[src/rtl/top_pkg.sv]
// Shared constants for the teaching CPU: opcodes, ALU ops, program ROM and hex font.
package top_pkg;

  localparam logic [5:0] OpRType = 6'h00;
  localparam logic [5:0] OpJ     = 6'h02;
  localparam logic [5:0] OpBeq   = 6'h04;
  localparam logic [5:0] OpAddi  = 6'h08;
  localparam logic [5:0] OpOri   = 6'h0D;

  localparam logic [5:0] FnAdd = 6'h20;
  localparam logic [5:0] FnSub = 6'h22;
  localparam logic [5:0] FnAnd = 6'h24;
  localparam logic [5:0] FnOr  = 6'h25;
  localparam logic [5:0] FnSlt = 6'h2A;

  typedef enum logic [2:0] {AluAdd, AluSub, AluAnd, AluOr, AluSlt} alu_op_e;

  localparam int unsigned ProgWords = 11;

  localparam logic [31:0] ProgRom [ProgWords] = '{
    32'h201D_00FC,  // addi $29,$0,0x00FC
    32'h2001_0008,  // addi $1,$0,8
    32'h2002_0002,  // addi $2,$0,2
    32'h0022_1820,  // add  $3,$1,$2
    32'h0022_2022,  // sub  $4,$1,$2
    32'h0022_2824,  // and  $5,$1,$2
    32'h0022_3025,  // or   $6,$1,$2
    32'h0041_382A,  // slt  $7,$2,$1
    32'h1000_0001,  // beq  $0,$0,+1
    32'h2008_0001,  // addi $8,$0,1 (skipped)
    32'h0800_0000   // j    0
  };

  // Active-low {dp, g..a}; dp kept off.
  localparam logic [7:0] HexSeg [16] = '{
    8'hC0, 8'hF9, 8'hA4, 8'hB0, 8'h99, 8'h92, 8'h82, 8'hF8,
    8'h80, 8'h90, 8'h88, 8'h83, 8'hC6, 8'hA1, 8'h86, 8'h8E
  };

  function automatic logic [31:0] alu_calc(alu_op_e op, logic [31:0] a, logic [31:0] b);
    logic [31:0] res;
    case (op)
      AluAdd:  res = a + b;
      AluSub:  res = a - b;
      AluAnd:  res = a & b;
      AluOr:   res = a | b;
      AluSlt:  res = {31'b0, $signed(a) < $signed(b)};
      default: res = a + b;
    endcase
    return res;
  endfunction

endpackage

[src/rtl/seg_display.sv]
// Scanned 4-digit and serial 8-digit 7-segment drivers for a 32-bit display value.
module seg_display import top_pkg::*; #(
  parameter int unsigned ScanW  = 17,
  parameter int unsigned SerDiv = 2
) (
  input  logic        clk_i,
  input  logic        rst_ni,
  input  logic [31:0] value_i,
  output logic [3:0]  an_o,
  output logic [7:0]  seg_o,
  output logic        sclk_o,
  output logic        sclr_o,
  output logic        sdo_o,
  output logic        spen_o
);

  localparam int unsigned DivW = (SerDiv > 1) ? $clog2(SerDiv) : 1;

  typedef enum logic [1:0] {StLoad, StShift, StPen} ser_state_e;

  logic [ScanW-1:0] scan_q;
  logic [3:0]       an_q;
  logic [7:0]       seg_q;
  logic [1:0]       digit;
  logic [3:0]       nib;

  assign digit = scan_q[ScanW-1 -: 2];
  assign nib   = value_i[{1'b0, digit, 2'b00} +: 4];

  always_ff @(posedge clk_i) begin
    if (!rst_ni) begin
      scan_q <= '0;
      an_q   <= 4'hF;
      seg_q  <= 8'hFF;
    end else begin
      scan_q <= scan_q + ScanW'(1);
      an_q   <= ~(4'b0001 << digit);
      seg_q  <= HexSeg[nib];
    end
  end

  assign an_o  = an_q;
  assign seg_o = seg_q;

  ser_state_e       state_q, state_d;
  logic [DivW-1:0]  div_q, div_d;
  logic [5:0]       bit_q, bit_d;
  logic [63:0]      frame_q, frame_d;
  logic             sclk_q, sclk_d;
  logic [63:0]      frame_load;

  // Digit 7 lands in the top byte so it leaves first.
  always_comb begin
    frame_load = '0;
    for (int d = 0; d < 8; d++) begin
      frame_load[8*d +: 8] = HexSeg[value_i[4*d +: 4]];
    end
  end

  always_comb begin
    state_d = state_q;
    div_d   = div_q;
    bit_d   = bit_q;
    frame_d = frame_q;
    sclk_d  = sclk_q;
    unique case (state_q)
      StLoad: begin
        frame_d = frame_load;
        bit_d   = '0;
        div_d   = '0;
        sclk_d  = 1'b0;
        state_d = StShift;
      end
      StShift: begin
        if (div_q == DivW'(SerDiv - 1)) begin
          div_d = '0;
          if (!sclk_q) begin
            sclk_d = 1'b1;
          end else begin
            // Falling edge: data advances only while the clock is low.
            sclk_d = 1'b0;
            if (bit_q == 6'd63) begin
              state_d = StPen;
            end else begin
              bit_d   = bit_q + 6'd1;
              frame_d = {frame_q[62:0], 1'b0};
            end
          end
        end else begin
          div_d = div_q + DivW'(1);
        end
      end
      StPen:   state_d = StLoad;
      default: state_d = StLoad;
    endcase
  end

  always_ff @(posedge clk_i) begin
    if (!rst_ni) begin
      state_q <= StLoad;
      div_q   <= '0;
      bit_q   <= '0;
      frame_q <= '0;
      sclk_q  <= 1'b0;
    end else begin
      state_q <= state_d;
      div_q   <= div_d;
      bit_q   <= bit_d;
      frame_q <= frame_d;
      sclk_q  <= sclk_d;
    end
  end

  assign sclk_o = sclk_q;
  assign sclr_o = 1'b1;
  assign sdo_o  = frame_q[63];
  assign spen_o = (state_q == StPen);

endmodule

[src/rtl/top.sv]
// Board top: single-cycle MIPS-subset core stepped by SW[5], with 7-segment state display.
// Define STEP_BYPASS_EN to step on every clock instead of on SW[5] rising edges.
module top import top_pkg::*; #(
  parameter int unsigned SCAN_W     = 17,
  parameter int unsigned SER_DIV    = 2,
  parameter int unsigned IMEM_DEPTH = 64
) (
  input  logic        CLK,
  input  logic        Reset,
  input  logic [15:0] SW,
  output logic [3:0]  AN,
  output logic [7:0]  SEGMENT,
  output logic        SEGLED_CLK,
  output logic        SEGLED_CLR,
  output logic        SEGLED_DO,
  output logic        SEGLED_PEN
);

  localparam logic [31:0] PcMask = 32'(IMEM_DEPTH * 4 - 1);

  logic        sw5_s1_q, sw5_s2_q, sw5_prev_q;
  logic        step;
  logic [31:0] pc_q;
  logic [31:0] rf_q [32];

  always_ff @(posedge CLK) begin
    if (!Reset) begin
      sw5_s1_q   <= 1'b0;
      sw5_s2_q   <= 1'b0;
      sw5_prev_q <= 1'b0;
    end else begin
      sw5_s1_q   <= SW[5];
      sw5_s2_q   <= sw5_s1_q;
      sw5_prev_q <= sw5_s2_q;
    end
  end

`ifdef STEP_BYPASS_EN
  logic unused_sync;
  assign unused_sync = sw5_s2_q ^ sw5_prev_q;
  assign step = 1'b1;
`else
  assign step = sw5_s2_q & ~sw5_prev_q;
`endif

  logic [31:0] rom_idx, instr;
  logic [5:0]  opcode, funct;
  logic [4:0]  rs, rt, rd;
  logic [31:0] imm_sext, imm_zext, rs_data, rt_data;

  assign rom_idx  = 32'(pc_q[7:2]);
  assign instr    = (rom_idx < ProgWords) ? ProgRom[rom_idx[3:0]] : '0;
  assign opcode   = instr[31:26];
  assign rs       = instr[25:21];
  assign rt       = instr[20:16];
  assign rd       = instr[15:11];
  assign funct    = instr[5:0];
  assign imm_sext = {{16{instr[15]}}, instr[15:0]};
  assign imm_zext = {16'b0, instr[15:0]};
  assign rs_data  = rf_q[rs];
  assign rt_data  = rf_q[rt];

  alu_op_e     alu_op;
  logic [31:0] alu_b, alu_res;
  logic        rf_we, is_beq, is_j;
  logic [4:0]  wr_idx;

  always_comb begin
    alu_op = AluAdd;
    alu_b  = rt_data;
    rf_we  = 1'b0;
    wr_idx = rd;
    is_beq = 1'b0;
    is_j   = 1'b0;
    case (opcode)
      OpRType: begin
        rf_we = 1'b1;
        case (funct)
          FnAdd:   alu_op = AluAdd;
          FnSub:   alu_op = AluSub;
          FnAnd:   alu_op = AluAnd;
          FnOr:    alu_op = AluOr;
          FnSlt:   alu_op = AluSlt;
          default: rf_we  = 1'b0;
        endcase
      end
      OpAddi: begin
        alu_b  = imm_sext;
        rf_we  = 1'b1;
        wr_idx = rt;
      end
      OpOri: begin
        alu_op = AluOr;
        alu_b  = imm_zext;
        rf_we  = 1'b1;
        wr_idx = rt;
      end
      OpBeq: begin
        alu_op = AluSub;
        is_beq = 1'b1;
      end
      OpJ:     is_j = 1'b1;
      default: ;
    endcase
  end

  assign alu_res = alu_calc(alu_op, rs_data, alu_b);

  logic [31:0] pc_plus4, next_pc_raw, next_pc;

  assign pc_plus4 = pc_q + 32'd4;

  always_comb begin
    next_pc_raw = pc_plus4;
    if (is_j) begin
      next_pc_raw = {pc_plus4[31:28], instr[25:0], 2'b00};
    end else if (is_beq && (rs_data == rt_data)) begin
      next_pc_raw = pc_plus4 + {imm_sext[29:0], 2'b00};
    end
  end

  assign next_pc = next_pc_raw & PcMask;

  // $0 is never written, so it reads back as zero without a read-side mux.
  always_ff @(posedge CLK) begin
    if (!Reset) begin
      pc_q <= '0;
      for (int i = 0; i < 32; i++) begin
        rf_q[i] <= '0;
      end
    end else if (step) begin
      pc_q <= next_pc;
      if (rf_we && (wr_idx != 5'd0)) begin
        rf_q[wr_idx] <= alu_res;
      end
    end
  end

  logic [31:0] disp_v;

  always_comb begin
    disp_v = '0;
    case (SW[15:13])
      3'b000:  disp_v = pc_q;
      3'b001:  disp_v = next_pc;
      3'b010:  disp_v = {22'b0, rs, rt};
      3'b011:  disp_v = rs_data;
      3'b100:  disp_v = rt_data;
      3'b101:  disp_v = alu_res;
      3'b110:  disp_v = instr;
      default: disp_v = rf_q[SW[4:0]];
    endcase
  end

  logic unused_bits;
  assign unused_bits = ^{SW[12:6], instr[10:6]};

  seg_display #(
    .ScanW  (SCAN_W),
    .SerDiv (SER_DIV)
  ) u_disp (
    .clk_i   (CLK),
    .rst_ni  (Reset),
    .value_i (disp_v),
    .an_o    (AN),
    .seg_o   (SEGMENT),
    .sclk_o  (SEGLED_CLK),
    .sclr_o  (SEGLED_CLR),
    .sdo_o   (SEGLED_DO),
    .spen_o  (SEGLED_PEN)
  );

endmodule

[config.mk]
export PLATFORM = ihp-sg13g2
export DESIGN_NAME = top
export DESIGN_NICKNAME = d
export VERILOG_FILES = /design/src/rtl/top_pkg.sv /design/src/rtl/seg_display.sv /design/src/rtl/top.sv
export SDC_FILE = /design/constraint.sdc
export NUM_CORES = 2
export LEC_CHECK = 0
export ABC_AREA = 1
export BUFFER_PORTS_ARGS = -buffer_cell sg13g2_buf_2
export CAP_MARGIN = 20
export CORE_AREA = 18 18 304 307
export CTS_BUF_LIST = sg13g2_buf_4 sg13g2_buf_8
export CTS_CLUSTER_DIAMETER = 50
export DETAILED_ROUTE_END_ITERATION = 12
export DIE_AREA = 0 0 322 325
export GPL_ROUTABILITY_DRIVEN = 0
export PLACE_DENSITY = 0.9
export SETUP_SLACK_MARGIN = 0.15
export SKIP_CTS_REPAIR_TIMING = 1
export SLEW_MARGIN = 0
export SYNTH_ARGS = -nofsm -noshare
export SYNTH_HDL_FRONTEND = slang
export SYNTH_HIERARCHICAL = 1
export SYNTH_SLANG_ARGS = --single-unit
[constraint.sdc]
create_clock -name CLK -period 6.1 [get_ports CLK]
set_clock_uncertainty 0.2 [all_clocks]
set_input_delay 0.61 -clock CLK [delete_from_list [all_inputs] [get_ports CLK]]
set_output_delay 0.61 -clock CLK [all_outputs]
set_load 0.01 [all_outputs]
**Word-level counts from Yosys, hierarchy flattened**

Memories as Yosys holds them, arrays and structs flattened. A register that Yosys moved wholly into a read port is not among the register bits.
Index checks and enable logic that the tools add are counted.

- ROM bits: 1664
- Input port bits: 18
- Memories kept: 11
- Register bits after elaboration: 106
- Bits in latches: 0
- RAM bits: 1024
- Output and inout bits: 16

- Equal/unequal tests: 27
- Reduce and logical (&&, ||, !) cells: 14
- Shift-type cells: 2
- Multipliers: 0
- Bitwise operators: 15
- $lt $le $gt $ge: 11
- Add/sub/neg operators: 7
- Divide/modulo/power cells: 0
- Multiplexer cells: 56

Memories:

| memory | depth | width | read ports | clocked after Yosys merged registers in | write ports | RTL line | text |
|---|---|---|---|---|---|---|---|
| rf_q | 32 | 32 | 3 | 0 | 32 | top.sv:24 | `logic [31:0] rf_q [32];` |
| (name not given) | 16 | 32 | 1 | 0 | 0 | top.sv:52 | `assign instr = (rom_idx < ProgWords) ? ProgRom[rom_idx[3:0]] : '0;` |
| (name not given) | 16 | 8 | 1 | 0 | 0 | seg_display.sv:56 | `frame_load[8*d +: 8] = HexSeg[value_i[4*d +: 4]];` |
| (name not given) | 16 | 8 | 1 | 0 | 0 | seg_display.sv:56 |  |
| (name not given) | 16 | 8 | 1 | 0 | 0 | seg_display.sv:56 |  |
| (name not given) | 16 | 8 | 1 | 0 | 0 | seg_display.sv:56 |  |
| +5 memories | n/a | n/a | n/a | n/a | n/a | n/a |  |

Operators by type and width:

| cell | number |
|---|---|
| one-hot mux 32 bit (7 select lines) | 1 |
| two-way mux 64 bit | 3 |
| two-way mux 8 bit | 18 |
| two-way mux 32 bit | 4 |
| one-hot mux 32 bit (4 select lines) | 1 |
| one-hot mux 64 bit (2 select lines) | 1 |
| one-hot mux 32 bit (2 select lines) | 1 |
| NOT 4 -> 5 bit | 10 |
| greater-or-equal comparator 5 bit, second input constant | 9 |
| equality test 6 bit, second input constant | 6 |
| adder 32 bit | 1 |
| bitwise AND 32 bit | 1 |
| equality test 32 bit | 1 |
| less-than comparator 32 bit | 1 |
| OR 32 bit | 1 |
| OR reduction 32 bit | 1 |
| variable part select 32 x 5 -> 4 bit | 1 |
| subtractor 32 bit | 1 |
| two-way mux 6 bit | 3 |
| adder 17 x 1 -> 17 bit, second input constant | 1 |
| equality test 3 x 2 -> 1 bit, second input constant | 4 |
| equality test 3 bit, second input constant | 4 |
| equality test 6 x 4 -> 1 bit, second input constant | 2 |
| two-way mux 1 bit | 12 |
| other kinds (35) | 44 |

**Logic depth before layout (Yosys ltp)**

- Word-level depth: 16
- Depth in mapped cells: 67
- Mapped depth without buffers: 64

**By module**

Netlist, hierarchy kept.

Modules (own cells, without submodules):

| module | times used | sequential area each (um^2) | area each (um^2) | cells an instance |
|---|---|---|---|---|
| top | 1 | 14647.7 | 35119.9 | 2661 |
| seg_display | 1 | 4996.9 | 10957.6 | 844 |

**Worst setup path before layout**

Ideal clock, no wire load.

- Path type: reg2reg
- Start: register pc_q[5]
- End: register u_disp.frame_q[59]
- Buffers on the path: 5
- Required time: 5.779 ns
- Setup slack: 1.749 ns
- Stages on the path, launching flop included: 59
- Clock period less this slack: 4.351 ns
- Arrival time: 4.030 ns
- Library setup time: 0.121 ns
- Path through: dfrbpq_1 > buf_16 > nor3_2 > inv_4 > nand2_2 > nand2_2 > nor2_2 > buf_8 > o21ai_1 > buf_4 > nand2b_2 > buf_8 > nand2_2 > nor2_2 > nand2b_2 > buf_8 > nor2_2 > nor2_2 > [... 23 more ...] > nand2_1 > nand2_2 > nand2_1 > nand2_2 > nand2_1 > nand2_2 > xnor2_1 > a21oi_1 > nand2_2 > nand2_2 > nand2b_2 > inv_1 > nor2_1 > nor2_1 > o21ai_1 > and2_1 > a221oi_1 > nor2_1

- Word-level cells in the longest chain between the ends: 16
- Elaborated cells on any way between the ends: 33
- Classes of those cells: add/sub: 2; order compare: 1; eq/ne: 11; mux: 11; bitwise: 4; reduce/logical: 1; memory: 3

Ends and longest elaborated chain:

| element | RTL line | text |
|---|---|---|
| from (decl) | top.sv:23 | `logic [31:0] pc_q;` |
| from (signal assigned) | top.sv:132 | `pc_q <= next_pc;` |
| NOT 4 -> 5 bit (not written as such) | top.sv:52 |  |
| memory (16 x 32 bit) | n/a |  |
| two-way mux 32 bit (not written as such) (2 in series) | top.sv:52 |  |
| two-way mux 32 bit * | top.sv:52 |  |
| parallel branches: the longest is 5 deep, another holds memory (32 x 32 bit) | n/a |  |
| one-hot mux 32 bit (7 select lines) * | top.sv:143 | `case (SW[15:13])` |
| named net disp_v[30] | top.sv:139 | `logic [31:0] disp_v;` |
| NOT 4 -> 5 bit (not written as such) * | seg_display.sv:56 |  |
| memory (16 x 8 bit) * | n/a |  |
| two-way mux 8 bit (not written as such) * (2 in series) | seg_display.sv:56 |  |
| one-hot mux 64 bit (2 select lines) * | seg_display.sv:66 | `unique case (state_q)` |
| to (signal assigned) | seg_display.sv:109 | `frame_q <= frame_d;` |
| to (decl) | seg_display.sv:48 | `logic [63:0] frame_q, frame_d;` |

Mark *: on every way through the listed nets, which the timed path passes. The select of a mux whose other input is x is not followed.
A chain may end at the register's enable or synchronous reset.

**Worst setup path after layout**

- Start: register pc_q[2]
- End: register u_disp.seg_q[2], in the netlist u_disp/seg_o[2]

- Word-level cells in the longest chain between the ends: 13
- Elaborated cells on any way between the ends: 40
- Classes of those cells: add/sub: 4; order compare: 2; eq/ne: 13; shift: 1; mux: 12; bitwise: 4; reduce/logical: 2; memory: 2

Ends and longest elaborated chain:

| element | RTL line | text |
|---|---|---|
| NOT 4 -> 5 bit (not written as such) | top.sv:52 |  |
| memory (16 x 32 bit) | n/a |  |
| two-way mux 32 bit (not written as such) (2 in series) | top.sv:52 |  |
| two-way mux 32 bit * | top.sv:52 |  |
| parallel branches: the longest is 5 deep, another holds memory (32 x 32 bit) | n/a |  |
| one-hot mux 32 bit (7 select lines) * | top.sv:143 |  |
| named net disp_v[0] | top.sv:139 |  |
| variable part select 32 x 5 -> 4 bit * | seg_display.sv:28 | `assign nib = value_i[{1'b0, digit, 2'b00} +: 4];` |
| NOT 4 -> 5 bit (not written as such) * | seg_display.sv:38 | `seg_q <= HexSeg[nib];` |
| to (decl) | seg_display.sv:23 | `logic [7:0] seg_q;` |

Marks and branches as above.

==> summary.txt <==
count leader, synth - nand2_1
htree depth - 4
Via density - 6.20
TritonCTS clock tree - built
CTS max path bufs - 3
Synth top cells by count - nand2_1 (535), inv_1 (475), dfrbpq_1 (401)
ratio of cells with drive above 1 in the final layout - 8.23%
Crit path top cell by count - nand2_2
r2r setup slk - 0.57 ns
placed cell areas - 0.0480 sq mm
status - finished, violations left
RR Endpoint - u_disp/seg_o[2]$_SDFF_PN1_
io pins - 34
total number of vias - 24700
Hold Violations, Final - 0
max-cap violations - 0
grt total ovfl - 0
violations in the final reports - max-fanout violations
Relative slew margins - 68.1%
number of DRC violations after detailed routing - 0
Crit. End Element - register
power density cells - 121 mW/mm^2
clk slew on worst S/H paths - 0.03 ns
Skew-Pair Late Insertion Delay - 0.35 ns
die height - 325 um
Pleak - 2210 nW
Mapped Area - 0.0461 sq mm
Synth area leader - dfrbpq_1
worst hold slack - 0.0569 ns
crit path DAT - 5.54 ns
CP max FO - 8
total power - 6.06 mW
Final #Nets - 3973
Slew Limit Fails - 0
RSZ-0062 raised after global routing - no
Area contributors post-synth - dfrbpq_1 (43%), nand2_1 (8.4%), o21ai_1 (7.7%), inv_1 (5.6%), a22oi_1 (5.2%)
crit share post-route - 90.6%
DIE WIDTH - 322 um
fmax - 181 MHz
GRT Util Overall - 12.4%
placed cell count - 3869
Startpoint Class - register
Initial DRT Pass Iterations - 5
max-fanout violation count - 1
Synth Instances - 3505
final instance area - 0.0502 sq mm
Yosys warnings - 4
Place WS - 0.581 ns
clk root buf - buf_8
synth-to-layout area growth - 8.98%
Initial Utilization - 56.2%
setup total negative slack - 0 ns
peak per-stage delay on the critical path - 0.32 ns
CP Launch Point - pc_q[2]$_SDFFE_PN0P_
n_taps - 0
fin util - 61.2%
ANT cells - 0
first-pass GRT wire length - 156000 um
hold wc startpoint - sw5_s1_q$_SDFF_PN0_
clk sink count - 401
largest net degree at the start of global routing - 17
DPL Wire Length - 81400 um
initial antenna violation count - 0
Post-Layout Cell Count - 3983
R2R cell count - 57
Worst EP required - 6.11 ns
Core ar. - 0.0820 sq mm
r2r startpoint - pc_q[2]$_SDFFE_PN0P_
min cycle time layout - 5.53 ns
first-iteration detailed-routing DRC count - 2339
WL per Instance - 25.5 um
VDD IR-drop max - 3.27 mV
Setup CP Type - register to register
Main synth FF type - dfrbpq_1
Final ANT Viol Nets - 0
TritonCTS buffer count - 80
post-synth cell types - 35
PortBufs - 24
WL final - 102000 um
Finish-stage setup viols - 0
vias in the first global route - 23200
register bit count reported by yosys - 401
Seq/Total Area, Yosys - 42.6%
Worst-Margin Slew - 0.799 ns
Cell Rows - 76
hold path endpoint - sw5_s2_q$_SDFF_PN0_
Max stage delay cell, worst path - dfrbpq_1
share of the synthesized area in the top cell type - 42.6%
slack of the critical path - 0.574 ns
Avg Cell Area, Syn - 13.1 sq um
Hold Path Class - register to register
Hold Crit Depth - 2
die area - 0.105 sq mm
[cell type report]
cell class | count | area [sq um]
fill | 4360 | 31800
inverter | 493 | 2760
clock buffer | 86 | 2030
clock inverter | 24 | 181
tie | 403 | 2920
multi-input combinational | 2328 | 20800
timing repair buffer | 248 | 1860
sequential | 401 | 19600
[registers in the layout (all words and copies together), names as in the netlist, 2 cells and up]
register / count
pc_q: 8
rf_q: 288
u_disp/an_o: 4
u_disp/bit_q: 6
u_disp/frame_q: 64
u_disp/scan_q: 17
u_disp/seg_o: 7
u_disp/state_q: 2
[critical path, delay by kind of cell (launching register included)]
kind,cells,cell delay (ns)
buffers and inverters,3,0.35
flip-flops,1,0.32
AND/OR/NAND/NOR,50,3.92
AO/OA/AOI/OAI,4,0.60
[placed cells by master (no fill, tap or decap), types with 36 or more instances in the layout]
cell type	n
nand2_1	535
inv_1	487
tiehi	403
dfrbpq_1	401
o21ai_1	390
nor2_1	315
buf_1	222
a22oi_1	219
a21oi_1	199
nand3_1	194
nand2_2	140
buf_8	86
nor2b_1	73
nor3_1	49
nand2b_1	38
nor2_2	36
a221oi_1	36
[per-layer routing]
layer,global-route usage (%),vias to the layer above,wire [um]
Metal5,0.0427,-,504
Metal4,0.855,60,10400
Metal3,20.0,1469,44500
Metal2,29.9,10900,46300
Metal1,-,12300,-
[kinds of logic (layout without fill, tap and decap cells)]
logic type	after synthesis	count (layout)	share of synthesized area, %
DFF	401	401	42.6
other	2	403	0.0315
AOI/OAI and AO/OA	855	855	18.2
buffers and inverters	774	851	12.2
and+or+nand+nor	1458	1458	26.5
xor gates and xnor gates	15	15	0.473
[how the worst max path moves through the flow]
stage | cells after the start | slack [ns] | endpoint
final | 57 | 0.57 | u_disp/seg_o[2]$_SDFF_PN1_
after global routing | 42 | 0.17 | u_disp/frame_q[43]$_SDFFE_PN0P_
after CTS | 51 | 0.57 | u_disp/frame_q[51]$_SDFFE_PN0P_
after detailed placement | 51 | 0.58 | u_disp/frame_q[51]$_SDFFE_PN0P_
after global placement | 53 | 0.73 | u_disp/frame_q[51]$_SDFFE_PN0P_
after floorplan | 58 | 1.75 | u_disp/frame_q[59]$_SDFFE_PN0P_
[where the power goes]
group          switching (mW)  internal (mW)  total (mW)
logic                   0.444          0.151       0.595
clock network           0.754           1.06        1.81
registers              0.0184           3.63        3.65
(Power assumes the default switching activity.)
